File: src/rtl/dds_pkg.sv
// Shared types for the DDS lookup-RAM arbiter: FSM states, default widths, read return tags.
package dds_pkg;

  localparam int unsigned DDS_ADDR_W = 16;
  localparam int unsigned DDS_DATA_W = 16;

  typedef enum logic [1:0] {
    IDLE  = 2'd0,
    RUN   = 2'd1,
    DRAIN = 2'd2,
    LOAD  = 2'd3
  } arb_state_t;

  // One in-flight SRAM read: valid bit plus the reader it returns to.
  typedef struct packed {
    logic vld;
    logic id;
  } rd_tag_t;

endpackage

File: src/rtl/arb_tag_pipe.sv
// Shift register of read tags that tracks SRAM read latency; o_empty reports no read in flight.
module arb_tag_pipe
  import dds_pkg::*;
#(
  parameter int unsigned DEPTH = 1
) (
  input  logic    i_clk,
  input  logic    i_rst,
  input  rd_tag_t i_tag,
  output rd_tag_t o_tag,
  output logic    o_empty
);

  rd_tag_t [DEPTH-1:0] r_pipe;
  logic                w_empty;

  always_ff @(posedge i_clk or posedge i_rst) begin
    if (i_rst) begin
      r_pipe <= '0;
    end else begin
      r_pipe[0] <= i_tag;
      for (int i = 1; i < DEPTH; i++) begin
        r_pipe[i] <= r_pipe[i-1];
      end
    end
  end

  always_comb begin
    w_empty = 1'b1;
    for (int i = 0; i < DEPTH; i++) begin
      if (r_pipe[i].vld) w_empty = 1'b0;
    end
  end

  assign o_tag   = r_pipe[DEPTH-1];
  assign o_empty = w_empty;

endmodule

File: src/rtl/dds_sram_arbiter.sv
// Shares the lookup SRAM between the flash loader and two DDS readers (load-then-run, round-robin).
// Define DDS_ARB_PERF_EN to add the rd0_stall/rd1_stall saturating stall counters.
module dds_sram_arbiter
  import dds_pkg::*;
#(
  parameter int unsigned ADDR_W   = DDS_ADDR_W,
  parameter int unsigned DATA_W   = DDS_DATA_W,
  parameter int unsigned SRAM_LAT = 1
) (
  input  logic              clk,
  input  logic              rst,
  input  logic              ld_busy,
  input  logic              ld_wen,
  input  logic [ADDR_W-1:0] ld_addr,
  input  logic [DATA_W-1:0] ld_wdata,
  output logic              ld_gnt,
  input  logic              rd0_req,
  input  logic [ADDR_W-1:0] rd0_addr,
  output logic              rd0_gnt,
  output logic              rd0_valid,
  output logic [DATA_W-1:0] rd0_data,
  input  logic              rd1_req,
  input  logic [ADDR_W-1:0] rd1_addr,
  output logic              rd1_gnt,
  output logic              rd1_valid,
  output logic [DATA_W-1:0] rd1_data,
  output logic              sram_wen,
  output logic [ADDR_W-1:0] sram_addr,
  output logic [DATA_W-1:0] sram_wdata,
  input  logic [DATA_W-1:0] sram_dout,
  output logic              ready
`ifdef DDS_ARB_PERF_EN
  ,
  output logic [15:0]       rd0_stall,
  output logic [15:0]       rd1_stall
`endif
);

  arb_state_t        r_state;
  logic              r_ld_gnt;
  logic              r_ready;
  logic              r_last;
  logic              r_rd0_valid;
  logic              r_rd1_valid;
  logic [DATA_W-1:0] r_rd0_data;
  logic [DATA_W-1:0] r_rd1_data;
  logic              w_arb_en;
  logic              w_gnt0;
  logic              w_gnt1;
  logic              w_pipe_empty;
  rd_tag_t           w_tag_in;
  rd_tag_t           w_tag_out;

  // Grants stop in the same cycle the loader raises ld_busy.
  assign w_arb_en = (r_state == RUN) && !ld_busy;

  always_comb begin
    w_gnt0 = 1'b0;
    w_gnt1 = 1'b0;
    if (w_arb_en) begin
      if (rd0_req && rd1_req) begin
        w_gnt0 = r_last;
        w_gnt1 = !r_last;
      end else begin
        w_gnt0 = rd0_req;
        w_gnt1 = rd1_req;
      end
    end
  end

  // SRAM port is combinational so that data returns SRAM_LAT+1 cycles after the grant.
  always_comb begin
    sram_wen   = 1'b0;
    sram_addr  = '0;
    sram_wdata = '0;
    if (r_ld_gnt) begin
      sram_wen   = ld_wen;
      sram_addr  = ld_addr;
      sram_wdata = ld_wdata;
    end else if (w_gnt1) begin
      sram_addr = rd1_addr;
    end else if (w_gnt0) begin
      sram_addr = rd0_addr;
    end
  end

  assign w_tag_in.vld = w_gnt0 || w_gnt1;
  assign w_tag_in.id  = w_gnt1;

  arb_tag_pipe #(
    .DEPTH (SRAM_LAT)
  ) u_tag_pipe (
    .i_clk   (clk),
    .i_rst   (rst),
    .i_tag   (w_tag_in),
    .o_tag   (w_tag_out),
    .o_empty (w_pipe_empty)
  );

  // An empty pipe completes DRAIN even if ld_busy already dropped, so short pulses still load.
  always_ff @(posedge clk or posedge rst) begin
    if (rst) begin
      r_state  <= IDLE;
      r_ld_gnt <= 1'b0;
      r_ready  <= 1'b0;
    end else begin
      case (r_state)
        IDLE:  if (ld_busy) r_state <= DRAIN;
        RUN:   if (ld_busy) r_state <= DRAIN;
        DRAIN: begin
          if (w_pipe_empty) begin
            r_state  <= LOAD;
            r_ld_gnt <= 1'b1;
          end else if (!ld_busy) begin
            r_state <= r_ready ? RUN : IDLE;
          end
        end
        LOAD: begin
          if (!ld_busy) begin
            r_state  <= RUN;
            r_ld_gnt <= 1'b0;
            r_ready  <= 1'b1;
          end
        end
      endcase
    end
  end

  always_ff @(posedge clk or posedge rst) begin
    if (rst) begin
      r_last      <= 1'b0;
      r_rd0_valid <= 1'b0;
      r_rd1_valid <= 1'b0;
      r_rd0_data  <= '0;
      r_rd1_data  <= '0;
    end else begin
      if (w_gnt0 || w_gnt1) r_last <= w_gnt1;
      r_rd0_valid <= w_tag_out.vld && !w_tag_out.id;
      r_rd1_valid <= w_tag_out.vld && w_tag_out.id;
      if (w_tag_out.vld && !w_tag_out.id) r_rd0_data <= sram_dout;
      if (w_tag_out.vld && w_tag_out.id)  r_rd1_data <= sram_dout;
    end
  end

`ifdef DDS_ARB_PERF_EN
  localparam int unsigned STALL_W = 16;
  logic [STALL_W-1:0] r_rd0_stall;
  logic [STALL_W-1:0] r_rd1_stall;

  always_ff @(posedge clk or posedge rst) begin
    if (rst) begin
      r_rd0_stall <= '0;
      r_rd1_stall <= '0;
    end else begin
      if (rd0_req && !w_gnt0 && (r_rd0_stall != '1)) r_rd0_stall <= r_rd0_stall + STALL_W'(1);
      if (rd1_req && !w_gnt1 && (r_rd1_stall != '1)) r_rd1_stall <= r_rd1_stall + STALL_W'(1);
    end
  end

  assign rd0_stall = r_rd0_stall;
  assign rd1_stall = r_rd1_stall;
`endif

  assign ld_gnt    = r_ld_gnt;
  assign ready     = r_ready;
  assign rd0_gnt   = w_gnt0;
  assign rd1_gnt   = w_gnt1;
  assign rd0_valid = r_rd0_valid;
  assign rd1_valid = r_rd1_valid;
  assign rd0_data  = r_rd0_data;
  assign rd1_data  = r_rd1_data;

endmodule

File: config.mk
export PLATFORM = asap7
export DESIGN_NAME = dds_sram_arbiter
export DESIGN_NICKNAME = d
export VERILOG_FILES = /design/src/rtl/dds_pkg.sv /design/src/rtl/arb_tag_pipe.sv /design/src/rtl/dds_sram_arbiter.sv
export SDC_FILE = /design/constraint.sdc
export NUM_CORES = 1
export LEC_CHECK = 0
export ABC_AREA = 1
export BUFFER_PORTS_ARGS = -buffer_cell BUFx2_ASAP7_75t_R
export CORE_MARGIN = 1
export CORE_UTILIZATION = 48
export CORNER = BC
export CTS_BUF_LIST = BUFx8_ASAP7_75t_R
export DETAILED_ROUTE_END_ITERATION = 10
export HOLD_SLACK_MARGIN = 3.0
export PLACE_DENSITY = 0.86
export SYNTH_ARGS = -nofsm -noshare
export SYNTH_HDL_FRONTEND = slang
export SYNTH_HIERARCHICAL = 1
export SYNTH_MINIMUM_KEEP_SIZE = 0
export SYNTH_SLANG_ARGS = --single-unit
File: constraint.sdc
# times in ps, capacitances in fF
create_clock -name clk -period 170 [get_ports clk]
set_input_delay 17 -clock clk [delete_from_list [all_inputs] [get_ports clk]]
set_output_delay 17 -clock clk [all_outputs]
set_load 0.5 [all_outputs]
Yosys cells after proc, flatten, opt, wreduce, memory -nomap -nowiden

Cells that the tools add are included.

Bitwise gates (word level): 1
Reduce and logical (&&, ||, !) cells: 14
Multiply operators: 0
Divide/modulo/power cells: 0
Multiplexer cells: 18
Shifts and indexed selects: 0
Add/subtract/negate cells: 0
Equal/unequal tests: 7
Order comparisons: 0

Operator list:

| operator                                                                 | count |
|---|---|
| 16-bit two-way mux                                                       | 4 |
| 1-bit two-way mux                                                        | 8 |
| 2-bit two-way mux                                                        | 4 |
| 2-bit one-hot mux with 3 select lines                                    | 1 |
| 3-bit AND reduction                                                      | 2 |
| 2-bit equality test (second input constant)                              | 2 |
| 1-bit logical AND                                                        | 4 |
| 2-bit inequality test (second input constant)                            | 2 |
| 1-bit zero test                                                          | 3 |
| 3-bit inequality test (second input constant)                            | 1 |
| 2-bit by 1-bit equality test with 1-bit output (second input constant)   | 1 |
| 2-bit zero test                                                          | 1 |
| 2-bit by 1-bit inequality test with 1-bit output (second input constant) | 1 |
| 1-bit one-hot mux with 2 select lines                                    | 1 |
| 2-bit AND reduction                                                      | 1 |
| 2-bit nonzero test                                                       | 1 |
| 2-bit OR reduction                                                       | 1 |
| 1-bit logical OR                                                         | 1 |
| 1-bit inverter                                                           | 1 |

ROM bits: 0
Memory bits (writable): 0
Output and inout port bits: 71
Word-level logic and storage cells: 50
Input bits: 86
Latch bits: 0
Register bits: 41
Memories kept: 0

Depth between registers and ports, before layout

Gate-level depths: netlist of run 1.

Depth after elaboration: 6
Mapped depth: 6
Gate-level depth less buffers: 5

By module

Netlist of run 1, hierarchy kept.

By module, submodules not included:

| module           | area an instance (µm²) | seq. area each (µm²) | cells each | instances |
|---|---|---|---|---|
| dds_sram_arbiter | 35.925                 | 14.784               | 265        | 1 |
| arb_tag_pipe     | 1.021                  | 0.758                | 6          | 1 |

Least setup slack after synthesis of run 1

Ideal clock, no wire load.

Kind: register -> output
From: register r_state[0]
To: output sram_addr[10]
Stages on the path, launching flop included: 7
Path buffers: 1
Arrival: 139.4 ps
Required time: 153.0 ps
Path slack: 13.6 ps
Cells stage by stage: DFFASRHQNx1 -> NOR2x2 -> NAND2x2 -> NOR2x2 -> BUFx12f -> AOI21x1 -> AOI21x1

Longest elaborated chain between the ends: 6
Elaborated cells on any way between the ends: 7
Classes of those cells: eq/ne (1); mux (5); reduce/logical (1)

RTL lines:

| item                                           | line                    | source |
|---|---|---|
| from (decl)                                    | dds_sram_arbiter.sv:39  | `arb_state_t r_state;` |
| from (signal assigned)                         | dds_sram_arbiter.sv:115 | `r_state <= r_ready ? RUN : IDLE;` |
| 2-bit by 1-bit equality test with 1-bit output | dds_sram_arbiter.sv:55  | `assign w_arb_en = (r_state == RUN) && !ld_busy;` |
| 1-bit logical AND                              | dds_sram_arbiter.sv:55  |  |
| 1-bit two-way mux                              | dds_sram_arbiter.sv:60  | `if (w_arb_en) begin` |
| net rd0_gnt                                    | dds_sram_arbiter.sv:19  | `output logic rd0_gnt,` |
| 16-bit two-way mux                             | dds_sram_arbiter.sv:82  | `end else if (w_gnt0) begin` |
| 16-bit two-way mux                             | dds_sram_arbiter.sv:80  | `end else if (w_gnt1) begin` |
| 16-bit two-way mux                             | dds_sram_arbiter.sv:76  | `if (r_ld_gnt) begin` |
| to (decl)                                      | dds_sram_arbiter.sv:28  | `output logic [ADDR_W-1:0] sram_addr,` |

The timed path passes the listed nets, and every way through them passes these cells.

Final worst setup path of run 1

From: register r_state[0]
To: output sram_addr[12]

Longest elaborated chain between the ends: 6
Elaborated cells on any way between the ends: 7
Classes of those cells: eq/ne (1); mux (5); reduce/logical (1)

RTL lines:

| item                                             | line |
|---|---|
| 2-bit by 1-bit equality test with 1-bit output * | dds_sram_arbiter.sv:55 |
| 1-bit logical AND *                              | dds_sram_arbiter.sv:55 |
| 1-bit two-way mux                                | dds_sram_arbiter.sv:60 |
| 16-bit two-way mux                               | dds_sram_arbiter.sv:82 |
| 16-bit two-way mux *                             | dds_sram_arbiter.sv:80 |
| 16-bit two-way mux *                             | dds_sram_arbiter.sv:76 |

Every way passes the cells marked *; elsewhere a longest branch is shown, timed or not.

==> run metrics, run 1 <==
fill cell count 368; Area contributors post-synth DFFASRHQNx1_ASAP7_75t_R 42%, AOI21x1_ASAP7_75t_R 10%, AO21x1_ASAP7_75t_R 7.8%; post-route setup slack -26.2 ps; violated checks setup timing; DRC 0; placed cell areas 50.8 µm²; total number of placement rows 32; main flop type after synthesis DFFASRHQNx1_ASAP7_75t_R; Post-Layout Inst Area 55.0 µm²; Leakage Power 0.0283 µW; top cell type by total area after synthesis DFFASRHQNx1_ASAP7_75t_R; transition time of the tightest slew-check pin 60.6 ps; x dimension of the die 10.8 µm; critical path class register to output port; Tot Pwr 1440 µW; number of nets in the layout 584; max-slew headroom at the worst pin 0.811; sequential power share 0.324; area delta synth->final 48.9%; commonest non-fill, non-tap cell in the layout BUFx2_ASAP7_75t_R; final-report setup violation count 18; clock buffer count from CTS 5; mean number of vias per cell 5.73; global-route M3 utilization 0.189; number of buffers inserted by port buffering 156; First-pass DRT Iterations 3; pre-CTS setup slack -6.09 ps; insertion delay to the later sink of the worst-skew pair 36 ps; internal reg-to-reg setup slack 23 ps; number of buffers on the longest clock path 2; critical path arrival 179 ps; Comb pwr share 0.477; Detail Route Antenna Nets 0; routability congestion estimate 0.567; clock share of power 0.199; unrepaired setup endpoints after global routing true; Internal 957 µW; fraction of registers with async set or reset after synthesis 1.00; Net Sw Power 482 µW; synthesized instance count 271; share of the yosys chip area belonging to registers 0.421; Root Buffer Master BUFx8_ASAP7_75t_R; global-route wire length before repair 1.44 mm; initial standard-cell utilization of the core 0.492; number of top-level pins 157; Final period util 1.15; routed wire length per instance 1.62 µm; status complete, but fails checks; netlist area before placement 36.9 µm²; switching power share of the total 0.335; number of H-tree branching levels 2; die area 116 µm²; Power Dens Cells 26200 nW/µm²; type of destination of the critical path output port; Ys Warns 33; nature of the critical path startpoint register; syn_area_per_cell 0.136 µm²; initial drt markers 39; Worst VDD drop 7830 µV; Yosys reg bits 41; routed wire length 914 µm; upper clock frequency limit 5.10 GHz; largest net degree at the start of global routing 34; total number of vias 3227; total global-route track usage 0.0976; overall overflow remaining after global route 0; Final Util 0.732; total count of hold-check failures in the final report 0; height of the die 10.8 µm; commonest non-fill, non-tap cells in the layout 162 x BUFx2_ASAP7_75t_R, 42 x INVx1_ASAP7_75t_R, 41 x DFFASRHQNx1_ASAP7_75t_R, 41 x TIEHIx1_ASAP7_75t_R; max-slew violation count 0; Max Fanout on Critical Path 8; Num Clock Sinks 41; post-synth cell types 24; n_diodes 0; DP Wirelength 728 µm; maxcap violations 0; clock-pin slew reported for the worst setup and hold paths after clock tree synthesis 12 ps; Global Route M2 Usage 0.185; core area 75.1 µm²; share of cells above drive strength 1 0.481; worst-case clock skew 1.28 ps; final critical delay including setup and external delays 196 ps; vias in the first global route 3284; most used routing layer M3; CTS tree built; top-area cell type share of the netlist area 0.421; M4 track utilization from global routing 0.0681; sum of negative setup slack -421 ps; worst hold path type input port to register; Crit path required time 153 ps
-- cell usage after synthesis, types with 2 or more instances --
library cell             count
TIEHIx1_ASAP7_75t_R          2
AOI21x1_ASAP7_75t_R         33
BUFx2_ASAP7_75t_R            4
INVx3_ASAP7_75t_R            4
NAND3x1_ASAP7_75t_R         16
NOR2x2_ASAP7_75t_R           2
INVx1_ASAP7_75t_R           43
OR2x2_ASAP7_75t_R            2
AO21x1_ASAP7_75t_R          33
AND2x2_ASAP7_75t_R          18
DFFASRHQNx1_ASAP7_75t_R     41
NOR2x1_ASAP7_75t_R          32
INVx2_ASAP7_75t_R            3
BUFx16f_ASAP7_75t_R          3
NAND2x1_ASAP7_75t_R          3
OAI21x1_ASAP7_75t_R          2
BUFx6f_ASAP7_75t_R           2
BUFx3_ASAP7_75t_R            6
AND3x1_ASAP7_75t_R          17
-- power by group through the flow --
stage               Combinational [µW]  Sequential, µW  Clock [µW]
finish                             687             466         286
floorplan                          415             466           0
global placement                   632             470           0
CTS                                689             465         289
detailed placement                 641             471           0
global route                       722             470         299
-- flip-flops by register name, summed over array words and instances (netlist names) --
register and cells:
u_tag_pipe/o_tag 2, ready 1, r_last 1, rd1_data 16, ld_gnt 1, r_state 2, rd0_data 16, rd0_valid 1
rd1_valid 1
-- through the flow --
| stage | std cells | hold WS, ps |
|---|---|---|
| 6_report | 563 | 6.43 |
| 5_1_grt | 563 | 6.04 |
| 4_1_cts | 562 | 6.06 |
| 3_5_place_dp | 525 | 17.5 |
| 3_3_place_gp | 525 | 17.4 |
| 2_1_floorplan | 310 | 2.67 |
-- cell type report --
| type | count | area, µm² | area share |
|---|---|---|---|
| Tap cell | 64 | 1.87 | 0.0339 |
| Timing Repair Buffer | 196 | 15.2 | 0.276 |
| Sequential cell | 41 | 15.5 | 0.283 |
| Multi-Input combinational cell | 162 | 16.8 | 0.306 |
| Timing Repair inverter | 1 | 0.146 | 0.00265 |
| Clock buffer | 6 | 1.05 | 0.0191 |
| Inverter | 50 | 2.46 | 0.0448 |
| Tie cell | 41 | 1.79 | 0.0326 |
| Clock inverter | 2 | 0.117 | 0.00212 |
-- per-layer routing --
layer / part of all wire / wire length (µm)
M7: 0 / 0
M6: 0 / 0
M5: 0.071 / 65
M4: 0.18 / 161
M3: 0.46 / 419
M2: 0.29 / 267
-- final timing paths --
path                                      from             endpoint  depth (start not counted)
setup reg to reg           u_tag_pipe/o_tag[1]         rd1_data[11]                          4
hold reg to reg                          ready                ready                          1
max in group asynchronous                  rst          rd0_data[3]                          5
setup / recovery                    r_state[0]        sram_addr[12]                          7
min in group asynchronous                  rst  u_tag_pipe/o_tag[1]                          5
hold / removal                    sram_dout[3]          rd1_data[3]                          3
-- cell families after synthesis --
| family | after synthesis | share of synthesized area |
|---|---|---|
| and+or+nand+nor | 92 | 0.256 |
| AOI/OAI and AO/OA | 70 | 0.195 |
| buffers and inverters | 66 | 0.127 |
| DFF | 41 | 0.421 |
| other | 2 | 0.00237 |
-- worst max-delay path: stages (launching register included) --
cell,delay (ps)
DFFASRHQNx1_ASAP7_75t_R,49
NOR2x2_ASAP7_75t_R,13
NAND2x2_ASAP7_75t_R,15
NOR2x2_ASAP7_75t_R,14
BUFx6f_ASAP7_75t_R,18
AOI21x1_ASAP7_75t_R,11
AOI21x1_ASAP7_75t_R,8
BUFx3_ASAP7_75t_R,14
-- what timing repair did --
action,in CTS,in global routing
setup buffers,7,1
pin swaps,10,5
resized for setup,24,5
hold endpoints to repair,20,0
endpoints found under the setup margin,35,33
gates cloned,1,0
hold buffers,21,0
(Power assumes the default switching activity.)
==> run 2, diff against run 1 <==
--- a/config.mk
+++ b/config.mk
@@ -6,7 +6,7 @@
 export NUM_CORES = 1
 export LEC_CHECK = 0
 export ABC_AREA = 1
-export BUFFER_PORTS_ARGS = -buffer_cell BUFx2_ASAP7_75t_R
+export BUFFER_PORTS_ARGS = -buffer_cell BUFx3_ASAP7_75t_R
 export CORE_MARGIN = 1
 export CORE_UTILIZATION = 48
 export CORNER = BC
==> run 2 against run 1 <==
Effect of this change: the run still ends with setup timing unresolved; non-clock buffer count fell by 3; critical endpoint is now sram_addr[7]; wire length rose by 4.0%; worst setup slack got worse by 3.2 ps; combinational power rose by 9.5%; sequential power barely moved; fmax fell by 1.6%; hold slack got worse by 0.54 ps; first-iteration DRC count rose by 33%; clock skew barely moved; register-to-register slack got worse by 2 ps.
==> run metrics, run 2 (synthesized netlist as in run 1, its figures left out) <==
DRC 0 (unchanged); sum of negative setup slack -474 ps (-53.4 ps); largest net degree at the start of global routing 34 (unchanged); maxcap violations 0 (unchanged); First-pass DRT Iterations 3 (unchanged); core area 75.1 µm² (unchanged); final critical delay including setup and external delays 199 ps (+3.21 ps); Final Hold Slack 5.89 ps (-0.538 ps); violated checks setup timing; mean number of vias per cell 5.74 (+0.18%); Detail Route Antenna Nets 0 (unchanged); worst-case clock skew 1.31 ps (+0.0257 ps); n_diodes 0 (unchanged); nature of the critical path startpoint register; final-report setup violation count 18 (unchanged); commonest non-fill, non-tap cell in the layout BUFx3_ASAP7_75t_R; number of H-tree branching levels 2 (unchanged); clock-pin slew reported for the worst setup and hold paths after clock tree synthesis 12 ps (about the same); DP Wirelength 760 µm (+4.4%); number of top-level pins 157 (unchanged); max-slew headroom at the worst pin 0.761 (-0.0494); total number of vias 3210 (-0.53%); total number of placement rows 32 (unchanged); Worst VDD drop 7250 µV (-7.5%); commonest non-fill, non-tap cells in the layout 167 x BUFx3_ASAP7_75t_R, 43 x INVx1_ASAP7_75t_R, 41 x DFFASRHQNx1_ASAP7_75t_R, 41 x TIEHIx1_ASAP7_75t_R; max-slew violation count 0 (unchanged); Placed Instances 525 (unchanged); total count of hold-check failures in the final report 0 (unchanged); Root Buffer Master BUFx8_ASAP7_75t_R; number of buffers inserted by port buffering 156 (unchanged); critical path class register to output port; total global-route track usage 0.106 (+0.00856); vias in the first global route 3333 (+1.5%); number of nets in the layout 580 (-0.68%); unrepaired setup endpoints after global routing true; critical path arrival 182 ps (+3 ps); routed wire length per instance 1.70 µm (+4.8%); number of buffers and inverters on the critical path 2 (unchanged); upper clock frequency limit 5.01 GHz (-1.6%); clock buffer count from CTS 5 (unchanged); overall overflow remaining after global route 0 (unchanged); initial drt markers 52 (+33%); Leakage Power 0.0309 µW (+9.2%); Num Clock Sinks 41 (unchanged); transition time of the tightest slew-check pin 76.4 ps (+15.8 ps); Final period util 1.17 (+0.0189); x dimension of the die 10.8 µm (unchanged); global-route wire length before repair 1.57 mm (+8.7%); critical path's top delay family flip-flops; insertion delay to the later sink of the worst-skew pair 36 ps (about the same); number of buffers on the longest clock path 2 (unchanged); routed wire length 951 µm (+4.0%); type of destination of the critical path output port; number of standard cells in the final layout excluding fillers 559 (-0.71%); cell-by-cell trace of the critical path NOR2x2 -> NAND2x2 -> NOR2x2 -> BUFx6f -> AOI21x1 -> AOI21x1 -> BUFx3; Worst path slowest cell DFFASRHQNx1_ASAP7_75t_R; initial standard-cell utilization of the core 0.492 (unchanged); status complete, but fails checks; pre-CTS setup slack -4.13 ps (+1.96 ps); height of the die 10.8 µm (unchanged); routability congestion estimate 0.577 (+1.8%); Crit path required time 153 ps (about the same); worst hold path type input port to register; area delta synth->final 53.0%; die area 116 µm² (unchanged); Final Util 0.752 (+0.0202); Power Dens Cells 26900 nW/µm² (+2.9%); share of cells above drive strength 1 0.473 (-0.00823); slowest cell delay on critical path 49 ps (about the same); Max Fanout on Critical Path 10 (+2); CTS tree built; post-route setup slack -29.4 ps (-3.21 ps)
run 2: cell types whose count changed in the layout (fill, tap and decap cells not counted):
| cell | previous run | this run |
|---|---|---|
| BUFx2_ASAP7_75t_R | 162 | 20 |
| BUFx3_ASAP7_75t_R | 27 | 167 |
| INVx3_ASAP7_75t_R | 5 | 3 |
| INVx8_ASAP7_75t_R | 2 | 0 |
| BUFx6f_ASAP7_75t_R | 7 | 6 |
| BUFx8_ASAP7_75t_R | 6 | 7 |
| INVx1_ASAP7_75t_R | 42 | 43 |
| INVx6_ASAP7_75t_R | 0 | 1 |
| NAND3x1_ASAP7_75t_R | 15 | 16 |
| NAND3x2_ASAP7_75t_R | 1 | 0 |
run 2: through the flow:
| step | instance area (µm²) | power, µW |
|---|---|---|
| after CTS | 56.3 | 1520 |
| after global routing | 56.5 | 1570 |
| after floorplan | 38.7 | 880 |
| after detailed placement | 53.0 | 1190 |
| final | 56.5 | 1520 |
| after global placement | 53.0 | 1180 |
run 2: path summary, 6_finish.rpt:
check                              from  cells past startpoint  slack, ps           end
min in group asynchronous           rst                      3         10   rd0_data[4]
setup reg to reg             r_state[0]                      6         21        r_last
setup / recovery             r_state[0]                      7        -29  sram_addr[7]
max in group asynchronous           rst                      4        107  rd1_data[13]
hold / removal             sram_dout[7]                      3          6   rd1_data[7]
hold reg to reg                   ready                      1         40         ready
run 2: repair_timing:
item                       in CTS  in global routing
hold buffers                   20                  0
setup buffers                   5                  1
gates resized for setup         6                  3
hold endpoints to repair       34                  0
pin swaps                       5                  3
setup endpoints to repair      35                 22
run 2: final cells by class:
type / count / area, µm²
Multi-Input combinational cell: 162 / 16.7
Timing Repair Buffer: 193 / 16.9
Inverter: 50 / 2.39
Clock inverter: 1 / 0.0583
Sequential cell: 41 / 15.5
Fill cell: 350 / 18.6
Tap cell: 64 / 1.87
Tie cell: 41 / 1.79
Clock buffer: 7 / 1.22
run 2: tightest hold or removal path, stage by stage:
cell	delay, ps
BUFx2_ASAP7_75t_R	11
BUFx3_ASAP7_75t_R	12
AO21x1_ASAP7_75t_R	14
run 2: power by group:
| group | internal [µW] | total (µW) | switching [µW] |
|---|---|---|---|
| Combinational | 431 | 752 | 321 |
| Clock | 187 | 306 | 119 |
| Sequential | 419 | 464 | 45.1 |
| Total | 1040 | 1520 | 485 |
run 2: layer usage:
layer / vias up / track usage / routed length, µm
M4: 89 / 0.0638 / 154
M3: 286 / 0.213 / 439
M5: 2 / 0.0436 / 75
M7: - / 0 / 0
M1: 1254 / - / -
M6: 0 / 0 / 0
M2: 1579 / 0.201 / 280
==> run 3, diff against run 2 <==
--- a/config.mk
+++ b/config.mk
@@ -8,12 +8,12 @@
 export ABC_AREA = 1
 export BUFFER_PORTS_ARGS = -buffer_cell BUFx3_ASAP7_75t_R
 export CORE_MARGIN = 1
-export CORE_UTILIZATION = 48
+export CORE_UTILIZATION = 52
 export CORNER = BC
 export CTS_BUF_LIST = BUFx8_ASAP7_75t_R
 export DETAILED_ROUTE_END_ITERATION = 10
 export HOLD_SLACK_MARGIN = 3.0
-export PLACE_DENSITY = 0.86
+export PLACE_DENSITY = 0.92
 export SYNTH_ARGS = -nofsm -noshare
 export SYNTH_HDL_FRONTEND = slang
 export SYNTH_HIERARCHICAL = 1
==> constraint.sdc (replaced) <==
# times in ps, capacitances in fF
create_clock -name clk -period 253 [get_ports clk]
set_input_delay 25.3 -clock clk [delete_from_list [all_inputs] [get_ports clk]]
set_output_delay 25.3 -clock clk [all_outputs]
set_load 0.5 [all_outputs]
==> run 3 against run 2 <==
Effect of this change: the flow now finishes without violations; wire length shrank 0.42%; global-route usage rose by 0.071 points; hold slack got worse by 2.2 ps; die area decreased by 6.3%; design area shrank 3.8%; sequential power is 33% lower; combinational power decreased by 36%; clock skew grew 0.44 ps; critical path depth shrank 1; count of clock-buffer cells in the layout decreased by 2.
==> run metrics, run 3 (synthesized netlist as in run 1, its figures left out) <==
DRC 0 (unchanged); critical path arrival 202 ps (+19 ps); DP Wirelength 770 µm (+1.2%); max-slew headroom at the worst pin 0.629 (-0.132); upper clock frequency limit 4.41 GHz; number of buffers inserted by port buffering 156 (unchanged); max-slew violation count 0 (unchanged); nature of the critical path startpoint register; Worst Min Path Start sram_dout[10]; final-report setup violation count 0 (-18); number of H-tree branching levels 2 (unchanged); Power Dens Cells 18100 nW/µm² (-33%); status complete, no violations; total global-route track usage 0.107 (+0.000706); CTS tree built; transition time of the tightest slew-check pin 119 ps (+42.1 ps); internal reg-to-reg setup slack 91 ps (+70 ps); number of nets in the layout 563 (-2.9%); hold_buf cts 17 (-15%); initial drt markers 65 (+25%); mean number of vias per cell 5.98 (+4.1%); area delta synth->final 47.1%; Num Clock Sinks 41 (unchanged); Leakage Power 0.0289 µW (-6.3%); die area 109 µm² (-6.3%); type of destination of the critical path output port; Worst path slowest cell DFFASRHQNx1_ASAP7_75t_R; startpoint of the worst-slack reg-to-reg timing path u_tag_pipe/o_tag[0]; total number of placement rows 30 (-6.3%); cell depth of the worst flop-to-flop path 5 (-1); routed wire length 947 µm (-0.42%); global-route wire length before repair 1.51 mm (-3.6%); total number of vias 3217 (+0.22%); routed wire length per instance 1.76 µm (+3.5%); worst-case clock skew 1.75 ps (+0.439 ps); cell count of the worst hold path 2 (-1); Hold EP rd1_data[10]; Root Buffer Master BUFx8_ASAP7_75t_R; Final Hold Slack 3.71 ps (-2.19 ps); First-pass DRT Iterations 5 (+2); largest net degree at the start of global routing 36 (+5.9%); final critical delay including setup and external delays 227 ps; n_diodes 0 (unchanged); Max Fanout on Critical Path 18 (+8); cts repair resizes 0 (-6); sum of negative setup slack 0 ps (+474 ps); core area 67.8 µm² (-9.7%); vias in the first global route 3242 (-2.7%); slowest cell delay on critical path 51 ps (about the same); commonest non-fill, non-tap cell in the layout BUFx3_ASAP7_75t_R; unrepaired setup endpoints after global routing false; fill cell count 323 (-7.7%); height of the die 10.4 µm (-3.2%); Detail Route Antenna Nets 0 (unchanged); buffers inserted during post-CTS setup optimization 0 (-5); Worst VDD drop 4750 µV (-35%); insertion delay to the later sink of the worst-skew pair 36 ps (about the same); number of buffers on the longest clock path 2 (unchanged); Final period util 0.897; clock-pin slew reported for the worst setup and hold paths after clock tree synthesis 12 ps (about the same); share of cells above drive strength 1 0.452 (-0.0208); overall overflow remaining after global route 0 (unchanged); commonest non-fill, non-tap cells in the layout 159 x BUFx3_ASAP7_75t_R, 43 x INVx1_ASAP7_75t_R, 41 x DFFASRHQNx1_ASAP7_75t_R, 41 x TIEHIx1_ASAP7_75t_R; total count of hold-check failures in the final report 0 (unchanged); number of top-level pins 157 (unchanged); x dimension of the die 10.4 µm (-3.2%); critical path class register to output port; maxcap violations 0 (unchanged); Crit path required time 228 ps (+75 ps); initial standard-cell utilization of the core 0.545 (+0.0531); FF-to-FF End rd0_data[7]; cell-by-cell trace of the critical path NOR2x2 -> NAND2x2 -> INVx3 -> NAND2x1 -> INVx1 -> BUFx3; worst hold path type input port to register; clock buffer count from CTS 5 (unchanged); routability congestion estimate 0.580 (+0.64%)
run 3: cell count changes in the layout (fill, tap and decap cells not counted):
cell                 delta
BUFx8_ASAP7_75t_R       -2
NAND2x2_ASAP7_75t_R     -1
INVx2_ASAP7_75t_R       -1
INVx6_ASAP7_75t_R       -1
BUFx3_ASAP7_75t_R       -8
INVx5_ASAP7_75t_R       +1
NAND2x1_ASAP7_75t_R     +1
BUFx2_ASAP7_75t_R       -3
BUFx6f_ASAP7_75t_R      -6
INVx3_ASAP7_75t_R       +3
run 3: worst max-delay path: cells and delay by family, from the launching register on:
kind / cells / cell delay [ps]
buffers and inverters: 3 / 53
DFF: 1 / 51
and+or+nand+nor: 3 / 55
run 3: stage by stage:
step	instances	setup WS (ps)	util	power [µW]	cell area, µm²
finish	538	26.2	0.802	982	54.3
global route	538	19.8	0.802	1010	54.3
CTS	538	29.4	0.802	983	54.3
detailed placement	513	69.8	0.767	793	52.0
global placement	513	72.2	0.767	786	52.0
floorplan	310	88.3	-	592	38.7
run 3: layer usage:
| metal | vias up | GRT usage | wire length [µm] |
|---|---|---|---|
| M1 | 1220 | - | - |
| M2 | 1613 | 0.198 | 270 |
| M3 | 293 | 0.207 | 435 |
| M4 | 91 | 0.0661 | 157 |
| M5 | 0 | 0.0573 | 83 |
| M6 | 0 | 0 | 0 |
| M7 | - | 0 | 0 |
run 3: how the worst max path moves through the flow:
stage | start | to | slack, ps | depth (start not counted)
6_report | r_state[0] | rd1_gnt | 26 | 6
5_1_grt | r_state[0] | rd1_gnt | 20 | 6
4_1_cts | r_state[0] | sram_addr[3] | 29 | 6
3_5_place_dp | r_state[0] | sram_addr[3] | 70 | 6
3_3_place_gp | r_state[0] | sram_addr[15] | 72 | 6
2_1_floorplan | r_state[0] | sram_addr[10] | 88 | 6
run 3: area by class of cell:
| class | count | area (µm²) | area share |
|---|---|---|---|
| Clock buffer | 5 | 0.875 | 0.0161 |
| Sequential cell | 41 | 15.5 | 0.286 |
| Clock inverter | 3 | 0.248 | 0.00456 |
| Multi-Input combinational cell | 162 | 16.6 | 0.306 |
| Tie cell | 41 | 1.79 | 0.0330 |
| Inverter | 50 | 2.35 | 0.0432 |
| Tap cell | 60 | 1.75 | 0.0322 |
| Timing Repair Buffer | 176 | 15.1 | 0.279 |
run 3: power by group:
group          total [µW]  internal, µW  leakage (µW)  switching, µW
registers             312           281       0.00452           30.7
logic                 483           275        0.0234            208
clock network         187          96.8      0.000940           89.8
total                 982           653        0.0289            328
